## config.mk

```make
export PLATFORM = ihp-sg13g2
export DESIGN_NAME = imm_gen_stage_flat
export DESIGN_NICKNAME = d
export VERILOG_FILES = /design/src/rtl/imm_pkg.sv /design/src/rtl/imm_gen_stage_if.sv /design/src/rtl/imm_extract.sv /design/src/rtl/imm_gen_stage.sv /design/src/flat_wrapper.sv
export SDC_FILE = /design/constraint.sdc
export NUM_CORES = 1
export LEC_CHECK = 0
export BUFFER_PORTS_ARGS = -buffer_cell sg13g2_buf_2
export CORE_MARGIN = 24
export CORE_UTILIZATION = 55
export CTS_CLUSTER_DIAMETER = 80
export CTS_CLUSTER_SIZE = 5
export DETAILED_ROUTE_END_ITERATION = 10
export PLACE_DENSITY_LB_ADDON = 0.3
export SYNTH_ARGS = -nofsm -noshare
export SYNTH_HDL_FRONTEND = slang
export SYNTH_SLANG_ARGS = --single-unit
```

## constraint.sdc

```tcl
create_clock -name clk -period 1.2 [get_ports clk]
set_clock_uncertainty 0.15 [all_clocks]
set_input_delay 0.06 -clock clk [delete_from_list [all_inputs] [get_ports clk]]
set_output_delay 0.06 -clock clk [all_outputs]
set_load 0.05 [all_outputs]
```

## src/rtl/imm_pkg.sv

```systemverilog
// rtl/imm_pkg.sv - immediate-format selectors, field widths and XLEN check
package imm_pkg;

  // ImmSel encodings; all eight 3-bit codes are meaningful
  localparam logic [2:0] IMM_R  = 3'd0;
  localparam logic [2:0] IMM_I  = 3'd1;
  localparam logic [2:0] IMM_S  = 3'd2;
  localparam logic [2:0] IMM_B  = 3'd3;
  localparam logic [2:0] IMM_U  = 3'd4;
  localparam logic [2:0] IMM_J  = 3'd5;
  localparam logic [2:0] IMM_Z  = 3'd6;
  localparam logic [2:0] IMM_SH = 3'd7;

  // Widest supported immediate; extraction is done at this width then trimmed
  localparam int IMM_MAX_W = 64;

  // Significant widths of each format before extension
  localparam int IMM_I_W     = 12;
  localparam int IMM_S_W     = 12;
  localparam int IMM_B_W     = 13;
  localparam int IMM_U_W     = 32;
  localparam int IMM_J_W     = 21;
  localparam int IMM_Z_W     = 5;
  localparam int SHAMT32_W   = 5;
  localparam int SHAMT64_W   = 6;

  function automatic bit xlen_legal(input int xlen);
    return (xlen == 32) || (xlen == 64);
  endfunction

endpackage

```

## src/rtl/imm_gen_stage_if.sv

```systemverilog
// rtl/imm_gen_stage_if.sv - decode-side and execute-side handshake bundle
interface imm_gen_stage_if #(
  parameter int XLEN  = 32,
  parameter int TAG_W = 4
);

  logic             in_valid;
  logic             in_ready;
  logic [31:0]      Inst;
  logic [2:0]       ImmSel;
  logic [TAG_W-1:0] in_tag;

  logic             out_valid;
  logic             out_ready;
  logic [XLEN-1:0]  Imm;
  logic [TAG_W-1:0] out_tag;
  logic             out_illegal;

  // Producer of instructions / consumer of immediates (decode + execute side)
  modport master (
    output in_valid, Inst, ImmSel, in_tag, out_ready,
    input  in_ready, out_valid, Imm, out_tag, out_illegal
  );

  // The immediate-generation stage itself
  modport slave (
    input  in_valid, Inst, ImmSel, in_tag, out_ready,
    output in_ready, out_valid, Imm, out_tag, out_illegal
  );

endinterface

```

## src/rtl/imm_extract.sv

```systemverilog
// rtl/imm_extract.sv - combinational immediate extraction and extension
module imm_extract
  import imm_pkg::*;
#(
  parameter int XLEN = 32
) (
  input  logic [31:0]     Inst,
  input  logic [2:0]      ImmSel,
  output logic [XLEN-1:0] imm,
  output logic            illegal
);

  if (!xlen_legal(XLEN)) begin : g_bad_xlen
    $error("imm_extract: XLEN must be 32 or 64");
  end

  logic                 sign;
  logic [IMM_MAX_W-1:0] imm_full;
  logic                 unused_hi;
  logic                 unused_ok;

  assign sign = Inst[31];

  // Build every format at full width; sign bit is always Inst[31]
  always_comb begin
    imm_full = '0;
    illegal  = 1'b0;
    case (ImmSel)
      IMM_R:  imm_full = '0;
      IMM_I:  imm_full = {{(IMM_MAX_W-IMM_I_W){sign}}, Inst[31:20]};
      IMM_S:  imm_full = {{(IMM_MAX_W-IMM_S_W){sign}}, Inst[31:25], Inst[11:7]};
      IMM_B:  imm_full = {{(IMM_MAX_W-IMM_B_W){sign}}, Inst[31], Inst[7],
                          Inst[30:25], Inst[11:8], 1'b0};
      IMM_U:  imm_full = {{(IMM_MAX_W-IMM_U_W){sign}}, Inst[31:12], 12'b0};
      IMM_J:  imm_full = {{(IMM_MAX_W-IMM_J_W){sign}}, Inst[31], Inst[19:12],
                          Inst[20], Inst[30:21], 1'b0};
      IMM_Z:  imm_full = {{(IMM_MAX_W-IMM_Z_W){1'b0}}, Inst[19:15]};
      IMM_SH: begin
        if (XLEN == 64) begin
          imm_full = {{(IMM_MAX_W-SHAMT64_W){1'b0}}, Inst[25:20]};
        end else begin
          // RV32 shift amounts are 5 bits; a set bit 25 is a reserved encoding
          imm_full = {{(IMM_MAX_W-SHAMT32_W){1'b0}}, Inst[24:20]};
          illegal  = Inst[25];
        end
      end
    endcase
  end

  if (XLEN == 64) begin : g_x64
    assign imm       = imm_full;
    assign unused_hi = 1'b0;
  end else begin : g_x32
    assign imm       = imm_full[31:0];
    assign unused_hi = ^imm_full[63:32];
  end

  // The opcode field never contributes to an immediate
  assign unused_ok = ^{Inst[6:0], unused_hi};

endmodule

```

## src/rtl/imm_gen_stage.sv

```systemverilog
// rtl/imm_gen_stage.sv - pipelined immediate generator with 2-entry skid buffer
module imm_gen_stage
  import imm_pkg::*;
#(
  parameter int XLEN  = 32,
  parameter int TAG_W = 4
) (
  input  logic           clk,
  input  logic           rst_n,
  imm_gen_stage_if.slave bus
);

  typedef struct packed {
    logic [XLEN-1:0]  imm;
    logic             illegal;
    logic [TAG_W-1:0] tag;
  } entry_t;

  logic [XLEN-1:0] ext_imm;
  logic            ext_illegal;
  entry_t          in_entry;

  entry_t out_q, out_d;
  entry_t skid_q, skid_d;
  logic   out_valid_q, out_valid_d;
  logic   skid_valid_q, skid_valid_d;

  logic in_fire;
  logic out_fire;
  logic out_free;

  // Extraction happens before the registers so both slots hold finished results
  imm_extract #(
    .XLEN (XLEN)
  ) u_extract (
    .Inst    (bus.Inst),
    .ImmSel  (bus.ImmSel),
    .imm     (ext_imm),
    .illegal (ext_illegal)
  );

  assign in_entry = '{imm: ext_imm, illegal: ext_illegal, tag: bus.in_tag};

  // in_ready comes straight from a flop, so out_ready never reaches it combinationally
  assign in_fire  = bus.in_valid && !skid_valid_q;
  assign out_fire = out_valid_q && bus.out_ready;
  assign out_free = out_fire || !out_valid_q;

  // Next state: refill the output slot from skid first (FIFO order), else from input
  always_comb begin
    out_d        = out_q;
    skid_d       = skid_q;
    out_valid_d  = out_valid_q;
    skid_valid_d = skid_valid_q;
    if (out_free) begin
      if (skid_valid_q) begin
        out_d        = skid_q;
        out_valid_d  = 1'b1;
        skid_valid_d = 1'b0;
      end else if (in_fire) begin
        out_d       = in_entry;
        out_valid_d = 1'b1;
      end else begin
        out_valid_d = 1'b0;
      end
    end else if (in_fire) begin
      // Output is stalled and skid is empty: park the new entry
      skid_d       = in_entry;
      skid_valid_d = 1'b1;
    end
  end

  // State registers; reset empties both slots and clears presented data
  always_ff @(posedge clk or negedge rst_n) begin
    if (!rst_n) begin
      out_q        <= '0;
      skid_q       <= '0;
      out_valid_q  <= 1'b0;
      skid_valid_q <= 1'b0;
    end else begin
      out_q        <= out_d;
      skid_q       <= skid_d;
      out_valid_q  <= out_valid_d;
      skid_valid_q <= skid_valid_d;
    end
  end

  assign bus.in_ready    = !skid_valid_q;
  assign bus.out_valid   = out_valid_q;
  assign bus.Imm         = out_q.imm;
  assign bus.out_tag     = out_q.tag;
  assign bus.out_illegal = out_q.illegal;

endmodule
```

## src/flat_wrapper.sv

```systemverilog
// flat-port wrapper written by rule: the top's interface ports become plain ports
module imm_gen_stage_flat import imm_pkg::*;
#(
  parameter int XLEN  = 32,
  parameter int TAG_W = 4
)
  (clk, rst_n, bus_in_valid, bus_Inst, bus_ImmSel, bus_in_tag, bus_out_ready, bus_in_ready, bus_out_valid, bus_Imm, bus_out_tag, bus_out_illegal);
  imm_gen_stage_if #(.XLEN(XLEN), .TAG_W(TAG_W)) bus_i ();
  input  logic clk;
  input  logic rst_n;
  input wire logic [$bits(bus_i.in_valid)-1:0] bus_in_valid;
  input wire logic [$bits(bus_i.Inst)-1:0] bus_Inst;
  input wire logic [$bits(bus_i.ImmSel)-1:0] bus_ImmSel;
  input wire logic [$bits(bus_i.in_tag)-1:0] bus_in_tag;
  input wire logic [$bits(bus_i.out_ready)-1:0] bus_out_ready;
  output wire logic [$bits(bus_i.in_ready)-1:0] bus_in_ready;
  output wire logic [$bits(bus_i.out_valid)-1:0] bus_out_valid;
  output wire logic [$bits(bus_i.Imm)-1:0] bus_Imm;
  output wire logic [$bits(bus_i.out_tag)-1:0] bus_out_tag;
  output wire logic [$bits(bus_i.out_illegal)-1:0] bus_out_illegal;
  assign bus_i.in_valid = bus_in_valid;
  assign bus_i.Inst = bus_Inst;
  assign bus_i.ImmSel = bus_ImmSel;
  assign bus_i.in_tag = bus_in_tag;
  assign bus_i.out_ready = bus_out_ready;
  assign bus_in_ready = bus_i.in_ready;
  assign bus_out_valid = bus_i.out_valid;
  assign bus_Imm = bus_i.Imm;
  assign bus_out_tag = bus_i.out_tag;
  assign bus_out_illegal = bus_i.out_illegal;
  imm_gen_stage #(.XLEN(XLEN), .TAG_W(TAG_W)) u_core (.clk(clk), .rst_n(rst_n), .bus(bus_i));
endmodule
```

==> flow_metrics.tcl, run 1 <==
set metrics [dict create \
    status "finished, violations left" \
    violations "hold timing, fanout limit" \
    final_nets 607 \
    critPathArrivalTime_ps 1230 \
    cts_root_buf "buf_4" \
    post_drt_wl_per_cell_um 27.1 \
    reg2reg_slack_ps 20 \
    crit_top_cell "buf_4" \
    critPathMaxFanout 8 \
    clock-sinks 76 \
    cp-start-kind "register" \
    tap_cells 0 \
    clk_pin_slew_ps 40 \
    clockPowerShare 0.230 \
    viasPerCell 6.36 \
    p_leak_nw 285 \
    die_w_um 160 \
    fmax_ghz 0.848 \
    whs_ps -11.7 \
    mappedNetlistNets 429 \
    synth_compound_area_frac 0.210 \
    cp.buffers_inverters 3 \
    setup_viol 0 \
    cts_tree "done" \
    grt_pass1_vias 3630 \
    syn-cell-area_um2 6950 \
    post-route-period-util 0.982 \
    grt_usage 0.0817 \
    r2r-end "u_core.skid_q[28]$_DFFE_PN0P_" \
    drive_above_1_share 0.230 \
    vias 3598 \
    cp.depth 6 \
    crit_family "buffers and inverters" \
    p_sw_mw 1.74 \
    dp_cells 501 \
    remaining_drc_errors 0 \
    drv_slew 0 \
    synth_comb_area_leader "compound AO/OA/AOI/OAI gates" \
    synth_sequential_area_ratio 0.536 \
    synth.avg_cell_area_um2 18.0 \
    reg2reg_depth 6 \
    dpl-instance-area_um2 7820 \
    initial_core_util 0.564 \
    critPathSlowestCell "dfrbpq_1" \
    synthMuxAreaShare 0.0496 \
    io_buffer_count 74 \
    die_area_um2 25700 \
    gp_congestion 0.519 \
    cp_data_required_time_ps 1250 \
    max_slew_margin 0.899 \
    row_count 29 \
    drt_first_pass_iters 4 \
    power_density_nw_per_um2 823 \
    dp_hpwl_mm 11.4 \
    post-route-min-period_ps 1180 \
    core-area_um2 12300 \
    ys_ff_latch 76 \
    path_cells "nor2b_2, nand3_1, buf_4, buf_4, buf_2, o21ai_1" \
    clockBufferDepth 2 \
    boundaryPins 82 \
    drt_wl_total_mm 15.3 \
    final_area_um2 8950 \
    overflow 0 \
    internal-power_mw 5.63 \
    drt_iter0_drc 256 \
    critPathLaunch "u_core.bus.out_valid$_DFFE_PN0P_" \
    grt_max_degree 17 \
    peakVddDrop_mv 10.5 \
    hold_class "in -> reg" \
    grt_pass1_wl_mm 23.9 \
    htree_levels 4 \
    p_seq_frac 0.571 \
    antenna_found_initial 0 \
    critPathCapture "u_core.skid_q[28]$_DFFE_PN0P_" \
    worstReg2RegStart "u_core.bus.out_valid$_DFFE_PN0P_" \
    die_y_um 160 \
    register_area_um2 3720 \
    netlist_instances 386 \
    cp_slowest_stage_delay_ps 200 \
    diodes 0 \
    hold_viol_final 2 \
    p_comb_frac 0.200 \
    drtAntennaViolNets 0 \
    crit_type "reg -> reg" \
    cap_violations 0 \
    synth_cell_types 28 \
    syn2layout_area_growth_pct 28.9 \
    insertion_delay_ps 340 \
    nFillCells 540 \
    yosys.area_share.simple 0.115 \
    end_kind "register" \
    final_cells 566 \
    swShare 0.236 \
    drv_fanout 1 \
    worst_slew_pin_slew_ps 254 \
    synthXorXnorAreaFrac 0 \
    multi_input_area_um2 2600 \
    synth_warnings 1 \
    numCtsBuffers 17 \
]
repair_timing:
item	4_1_cts	5_1_grt
hold buffers	40	0
setup buffers	0	5
endpoints found under the hold margin	86	0
pin swaps	1	3
endpoints found under the setup margin	2	51
resized for setup	2	8
synthesized netlist by cell type (all sizes together):
master	instances	area, um2
a221oi	11	160
nor2	6	50.8
nand4	1	10.9
inv	16	102
or2	2	18.1
mux2	19	345
nand3	8	72.6
nand2b	8	72.6
a22oi	25	271
o21ai	81	735
and2	5	45.4
nor2b	7	78.0
dfrbpq	76	3720
nor3	1	16.3
a21oi	24	218
a21o	6	76.2
buf	32	519
or3	1	12.7
nand2	56	406
nand3b	1	12.7
worst reg2reg max path, delay by kind of cell (launching register included):
family / cells / stage delay (ps)
flops: 1 / 200
buf+inv: 3 / 330
compound gates: 1 / 130
simple gates: 2 / 240
worst min-delay path by stage:
stage,startpoint,to,cells after the start
2_1_floorplan,rst_n,u_core.bus.Imm[0]$_DFFE_PN0P_,0
3_3_place_gp,bus_in_tag[2],u_core.skid_q[2]$_DFFE_PN0P_,2
3_5_place_dp,bus_in_tag[0],u_core.skid_q[0]$_DFFE_PN0P_,2
4_1_cts,bus_ImmSel[0],u_core.skid_q[28]$_DFFE_PN0P_,5
5_1_grt,bus_ImmSel[2],u_core.bus.Imm[4]$_DFFE_PN0P_,4
6_report,bus_ImmSel[2],u_core.bus.Imm[4]$_DFFE_PN0P_,4
kinds of logic after synthesis:
| logic type | count (synthesis) |
|---|---|
| AO/OA/AOI/OAI | 147 |
| AND/OR/NAND/NOR | 96 |
| flip-flops | 76 |
| buffers and inverters | 48 |
| multiplexers | 19 |
state kept, by name, indices dropped and copies added, names as in the netlist:
| signal | cells |
|---|---|
| u_core.bus.Imm | 32 |
| u_core.skid_q | 37 |
| u_core.bus.out_tag | 4 |
| u_core.skid_valid_q | 1 |
| u_core.bus.out_illegal | 1 |
| u_core.bus.out_valid | 1 |
layout make-up:
| class | count | share of cell area |
|---|---|---|
| clock buffers | 17 | 0.0438 |
| clock inverters | 4 | 0.00243 |
| inverters | 16 | 0.0114 |
| multi-input cells | 262 | 0.291 |
| flip-flops and latches | 76 | 0.416 |
| repair buffers | 191 | 0.236 |
metrics by stage:
| step | power, mW | setup WS [ps] | setup TNS, ps | hold WS (ps) | utilization |
|---|---|---|---|---|---|
| after floorplan | 5.14 | 27.7 | 0 | 7.01 | - |
| after global placement | 5.56 | 52.1 | 0 | 113 | 0.635 |
| after detailed placement | 5.61 | -5.28 | -5.28 | 120 | 0.635 |
| after CTS | 7.38 | 2.37 | 0 | 6.62 | 0.723 |
| after global routing | 7.66 | -11.5 | -20.6 | 4.17 | 0.727 |
| final | 7.36 | 21.2 | 0 | -11.7 | 0.727 |
power by group through the flow:
stage,sequential (mW),combinational (mW),clock (mW)
floorplan,4.60,0.534,0
global route,4.24,1.59,1.83
detailed placement,4.24,1.37,0
CTS,4.20,1.47,1.71
finish,4.20,1.47,1.69
global placement,4.22,1.34,0
per-layer routing:
layer   track usage  part of all wire  up-vias  wire, um
Metal4      0.00280             0.056        0       857
Metal1            -                 -     1788         -
Metal5            0                 0        -         0
Metal2        0.217              0.53     1661      8150
Metal3        0.119              0.41      149      6350
placed cells by master (no fill, tap or decap):
cell type | synthesis | final
and2_1 | 5 | 5
a21o_1 | 6 | 6
buf_4 | 8 | 8
nor2_2 | 2 | 2
mux2_1 | 19 | 19
buf_1 | 6 | 49
or2_1 | 2 | 2
dlygate4sd3_1 | 0 | 38
a221oi_1 | 11 | 11
inv_8 | 1 | 1
nor2b_2 | 4 | 4
inv_2 | 1 | 1
o21ai_1 | 81 | 81
inv_1 | 14 | 18
nor3_2 | 1 | 1
dlygate4sd2_1 | 0 | 1
dfrbpq_2 | 0 | 1
dfrbpq_1 | 76 | 75
nor2_1 | 4 | 4
nor2b_1 | 3 | 3
nand3b_1 | 1 | 1
nand2b_1 | 8 | 8
a22oi_1 | 25 | 25
or3_1 | 1 | 1
nand2_1 | 56 | 56
nand4_1 | 1 | 1
buf_2 | 6 | 86
a21oi_1 | 24 | 24
nand3_1 | 8 | 8
buf_8 | 11 | 26
Note: power is estimated with default switching activity, not from simulation.
==> run 2, diff against run 1 <==
--- a/config.mk
+++ b/config.mk
@@ -11,7 +11,7 @@
 export CTS_CLUSTER_DIAMETER = 80
 export CTS_CLUSTER_SIZE = 5
 export DETAILED_ROUTE_END_ITERATION = 10
-export PLACE_DENSITY_LB_ADDON = 0.3
+export PLACE_DENSITY_LB_ADDON = 0.08
 export SYNTH_ARGS = -nofsm -noshare
 export SYNTH_HDL_FRONTEND = slang
 export SYNTH_SLANG_ARGS = --single-unit
==> run 2 against run 1 <==
Die area is the same; cell area shrank 0.41%; the flow finishes with violations (fanout limit); critical path depth shrank 1; non-clock buffer count shrank 8; clock-buffer cell count is the same; critical endpoint is now u_core.skid_q[4]$_DFFE_PN0P_.
==> flow_metrics.tcl, run 2 (synthesis results as in run 1) <==
set metrics [dict create \
    cp-start-kind "input pin" \
    power_mw 7.35 \
    p_sw_mw 1.72 \
    status "finished, violations left" \
    path_cells "buf_2, dlygate4sd3_1, nand4_1, dlygate4sd3_1, o21ai_1" \
    grt_max_degree 17 \
    cts_tree "done" \
    boundaryPins 82 \
    multi_input_area_um2 2600 \
    clockPowerShare 0.228 \
    place_ws_ps 51.3 \
    critPathSlowestCell "dlygate4sd3_1" \
    cp_data_required_time_ps 1260 \
    post_drt_wl_per_cell_um 27.0 \
    drv_slew 0 \
    fin_setup_tns_ps 0 \
    power_density_nw_per_um2 825 \
    drv_fanout 1 \
    post-route-period-util 0.968 \
    critPathMaxFanout 7 \
    tap_cells 0 \
    critPathArrivalTime_ps 1220 \
    final_common_cell "buf_2" \
    p_seq_frac 0.572 \
    insertion_delay_ps 330 \
    cts_root_buf "buf_4" \
    p_comb_frac 0.200 \
    max_slew_margin 0.911 \
    drt_iter0_drc 266 \
    top_register "u_core.skid_q" \
    crit_type "in -> reg" \
    rsz0062_at_grt "no" \
    mostFrequentLayoutCells "90 x buf_2, 81 x o21ai_1, 76 x dfrbpq_1" \
    clk_pin_slew_ps 30 \
    hold_class "in -> reg" \
    whs_ps 1.28 \
    clock-sinks 76 \
    nFillCells 546 \
    largest_reg_flops 37 \
    clockBufferDepth 2 \
    die_y_um 160 \
    end_kind "register" \
    syn2layout_area_growth_pct 28.3 \
    worst_slew_pin_slew_ps 224 \
    setup_viol 0 \
    swShare 0.235 \
    cp.buffers_inverters 3 \
    antenna_found_initial 0 \
    cap_violations 0 \
    peakVddDrop_mv 8.35 \
    p_leak_nw 287 \
    htree_levels 4 \
    diodes 0 \
    dp_hpwl_mm 11.4 \
    vias 3493 \
    drt_wl_total_mm 15.1 \
    grt_pass1_vias 3550 \
    internal-power_mw 5.63 \
    overflow 0 \
    die_area_um2 25700 \
    grt_usage 0.0812 \
    drt_first_pass_iters 4 \
    die_w_um 160 \
    gp_congestion 0.533 \
    hold_viol_final 0 \
    io_buffer_count 74 \
    violations "fanout limit" \
    core-area_um2 12300 \
    viasPerCell 6.26 \
    setup_ws_ps 37.8 \
    post-route-min-period_ps 1160 \
    remaining_drc_errors 0 \
    fmax_ghz 0.860 \
    drive_above_1_share 0.246 \
    initial_core_util 0.564 \
    final_nets 599 \
    drtAntennaViolNets 0 \
    crit_top_cell "dlygate4sd3_1" \
    row_count 29 \
    crit_family "buffers and inverters" \
    cp_slowest_stage_delay_ps 430 \
    numCtsBuffers 17 \
    grt_pass1_wl_mm 23.9 \
    register_area_um2 3720 \
]
==> run 2: cell types whose count changed in the layout (fill, tap and decap cells not counted), sizes merged <==
cell,before,now
buf,169,162
dlygate4sd2,1,0
==> run 2: worst reg2reg max path: cells and delay by family (launching register included) <==
kind,cells,stage delay (ps)
flops,1,230
simple gates,2,140
mux,1,160
buf+inv,3,360
==> run 2: final timing paths <==
kind,slack (ps),depth (start not counted),startpoint,to
setup / recovery,40,5,bus_ImmSel[2],u_core.skid_q[4]$_DFFE_PN0P_
hold / removal,1,6,bus_ImmSel[1],u_core.bus.out_illegal$_DFFE_PN0P_
setup reg to reg,70,6,u_core.skid_valid_q$_DFFE_PN0P_,u_core.bus.Imm[13]$_DFFE_PN0P_
hold reg to reg,130,2,u_core.bus.Imm[29]$_DFFE_PN0P_,u_core.bus.Imm[29]$_DFFE_PN0P_
max in group asynchronous,350,4,rst_n,u_core.bus.Imm[7]$_DFFE_PN0P_
min in group asynchronous,220,2,rst_n,u_core.skid_q[15]$_DFFE_PN0P_
==> run 2: metal layers <==
| metal | GRT usage | wire length (um) |
|---|---|---|
| Metal5 | 0 | 0 |
| Metal2 | 0.215 | 8170 |
| Metal4 | 0.000874 | 520 |
| Metal3 | 0.120 | 6390 |
==> run 2: final cells by class <==
type	instances	share of cell area
sequential	76	0.418
timing repair buffer	183	0.232
clock inverter	4	0.00244
inverter	16	0.0114
multi-input combinational	262	0.292
clock buffer	17	0.0440
==> run 2: power by group through the flow <==
stage	Clock, mW	Sequential, mW	Combinational, mW
after floorplan	0	4.60	0.534
after global placement	0	4.23	1.36
after detailed placement	0	4.24	1.38
after CTS	1.71	4.21	1.46
after global routing	1.81	4.24	1.59
final	1.68	4.21	1.47
==> run 2: per-stage QoR <==
step / cell area, um2 / util / instances
6_report: 8910 / 0.724 / 558
5_1_grt: 8910 / 0.724 / 558
4_1_cts: 8870 / 0.720 / 556
3_5_place_dp: 7850 / 0.637 / 498
3_3_place_gp: 7850 / 0.637 / 498
2_1_floorplan: 6950 / - / 386
==> run 2: timing repair <==
action | in CTS | in global routing
setup endpoints to repair | 0 | 20
gates resized for setup | 0 | 8
setup buffers | 0 | 1
hold buffers | 37 | 2
hold endpoints to repair | 90 | 2
==> run 3, diff against run 2 <==
--- a/config.mk
+++ b/config.mk
@@ -6,7 +6,7 @@
 export NUM_CORES = 1
 export LEC_CHECK = 0
 export BUFFER_PORTS_ARGS = -buffer_cell sg13g2_buf_2
-export CORE_MARGIN = 24
+export CORE_MARGIN = 18
 export CORE_UTILIZATION = 55
 export CTS_CLUSTER_DIAMETER = 80
 export CTS_CLUSTER_SIZE = 5
==> run 3 against run 2 <==
The flow still finishes with violations (fanout limit); clock power barely moved; cell area shrank 0.16%; largest power group unchanged; die area shrank 14%; cell count increased by 2.0%; sequential power about the same; routed wire length is 3.0% lower; via count increased by 2.2%; critical path type is now reg -> reg.
==> flow_metrics.tcl, run 3 (synthesis results as in run 1) <==
set metrics [dict create \
    status "finished, violations left" \
    violations "fanout limit" \
    crit_family "buffers and inverters" \
    viasPerCell 6.27 \
    register_area_um2 3720 \
    clk_pin_slew_ps 30 \
    mostFrequentLayoutCells "92 x buf_2, 81 x o21ai_1, 75 x dfrbpq_1" \
    cts_tree "done" \
    grt_pass1_vias 3569 \
    drv_fanout 1 \
    core-area_um2 12300 \
    numCtsBuffers 17 \
    cts_root_buf "buf_4" \
    top_register "u_core.skid_q" \
    place_ws_ps -6.64 \
    top_layer_used "Metal4" \
    hold_viol_final 0 \
    cp-start-kind "register" \
    dr_wl_metal4_um 669 \
    post-route-period-util 0.953 \
    cp.buffers_inverters 3 \
    clock-sinks 76 \
    grt_max_degree 17 \
    largest_reg_flops 37 \
    critPathMaxFanout 7 \
    drt-metal2-wl_mm 7.67 \
    drt_first_pass_iters 4 \
    grt_usage 0.0929 \
    antenna_found_initial 0 \
    peakVddDrop_mv 12.8 \
    setup_viol 0 \
    drive_above_1_share 0.228 \
    die_y_um 148 \
    io_buffer_count 74 \
    tap_cells 0 \
    die_w_um 148 \
    dp_hpwl_mm 10.7 \
    final_util 0.726 \
    drtAntennaViolNets 0 \
    vias 3569 \
    initial_core_util 0.567 \
    insertion_delay_ps 340 \
    final_nets 610 \
    end_kind "register" \
    worst_slew_pin_slew_ps 222 \
    gp_congestion 0.517 \
    setup_ws_ps 56.0 \
    drv_slew 0 \
    crit_type "reg -> reg" \
    fmax_ghz 0.874 \
    hold_class "in -> reg" \
    post_drt_wl_per_cell_um 25.7 \
    grt_pass1_wl_mm 23.0 \
    overflow 0 \
    p_leak_nw 274 \
    fin_setup_tns_ps 0 \
    cp_data_required_time_ps 1270 \
    crit_top_cell "buf_2" \
    whs_ps 8.52 \
    remaining_drc_errors 0 \
    htree_levels 4 \
    post-route-min-period_ps 1140 \
    syn2layout_area_growth_pct 28.1 \
    cp_slowest_stage_delay_ps 190 \
    multi_input_area_um2 2600 \
    boundaryPins 82 \
    max_slew_margin 0.911 \
    nFillCells 585 \
    critPathArrivalTime_ps 1210 \
    drt_iter0_drc 305 \
    final_common_cell "buf_2" \
    final_area_um2 8900 \
    cap_violations 0 \
    die_area_um2 22000 \
    dpl-instance-area_um2 7710 \
    drt_wl_total_mm 14.6 \
    critPathSlowestCell "dfrbpq_2" \
    path_cells "nor2b_2, nand3_1, buf_2, buf_4, buf_2, mux2_1" \
    diodes 0 \
    row_count 29 \
    clockBufferDepth 2 \
    power_density_nw_per_um2 823 \
    wl_metal3_mm 6.30 \
]
==> run 3: through the flow <==
step,instances,power [mW]
global placement,496,5.54
finish,569,7.33
CTS,556,7.33
floorplan,386,5.14
detailed placement,496,5.57
global route,569,7.61
==> run 3: power breakdown <==
group	switching (mW)	internal, mW
Combinational	0.897	0.554
Sequential	0.152	4.05
Clock	0.659	1.01
==> run 3: final timing paths <==
path                                                  start                              to  slack (ps)  depth (start not counted)
min reg2reg                   u_core.skid_q[22]$_DFFE_PN0P_   u_core.skid_q[22]$_DFFE_PN0P_         130                          2
max reg2reg                u_core.bus.out_valid$_DFFE_PN0P_    u_core.skid_q[2]$_DFFE_PN0P_          60                          6
min in group asynchronous                             rst_n  u_core.bus.Imm[14]$_DFFE_PN0P_         170                          2
min                                            bus_Inst[31]  u_core.bus.Imm[11]$_DFFE_PN0P_           9                          4
max                        u_core.bus.out_valid$_DFFE_PN0P_    u_core.skid_q[2]$_DFFE_PN0P_          60                          6
max in group asynchronous                             rst_n    u_core.skid_q[9]$_DFFE_PN0P_         330                          4
==> run 3: layer usage <==
layer	GRT usage	up-vias
Metal2	0.244	1650
Metal1	-	1794
Metal4	0.000634	0
Metal5	0	-
Metal3	0.140	125
==> run 3: worst reg2reg max path, stage by stage, from the launching register on <==
cell,delay [ps]
dfrbpq_2,190
nor2b_2,130
nand3_1,110
buf_2,110
buf_4,90
buf_2,110
mux2_1,140
==> run 3: area by class of cell <==
class / instances / area share
Timing Repair Buffer: 194 / 0.231
Inverter: 16 / 0.0114
Clock buffer: 17 / 0.0440
Sequential cell: 76 / 0.419
Multi-Input combinational cell: 262 / 0.293
Clock inverter: 4 / 0.00245
==> run 3: what timing repair did <==
| action | 4_1_cts | 5_1_grt |
|---|---|---|
| hold buffers | 39 | 2 |
| gates resized for setup | 2 | 12 |
| setup endpoints to repair | 8 | 51 |
| pin swaps | 0 | 4 |
| hold endpoints to repair | 87 | 2 |
| setup buffers | 0 | 13 |
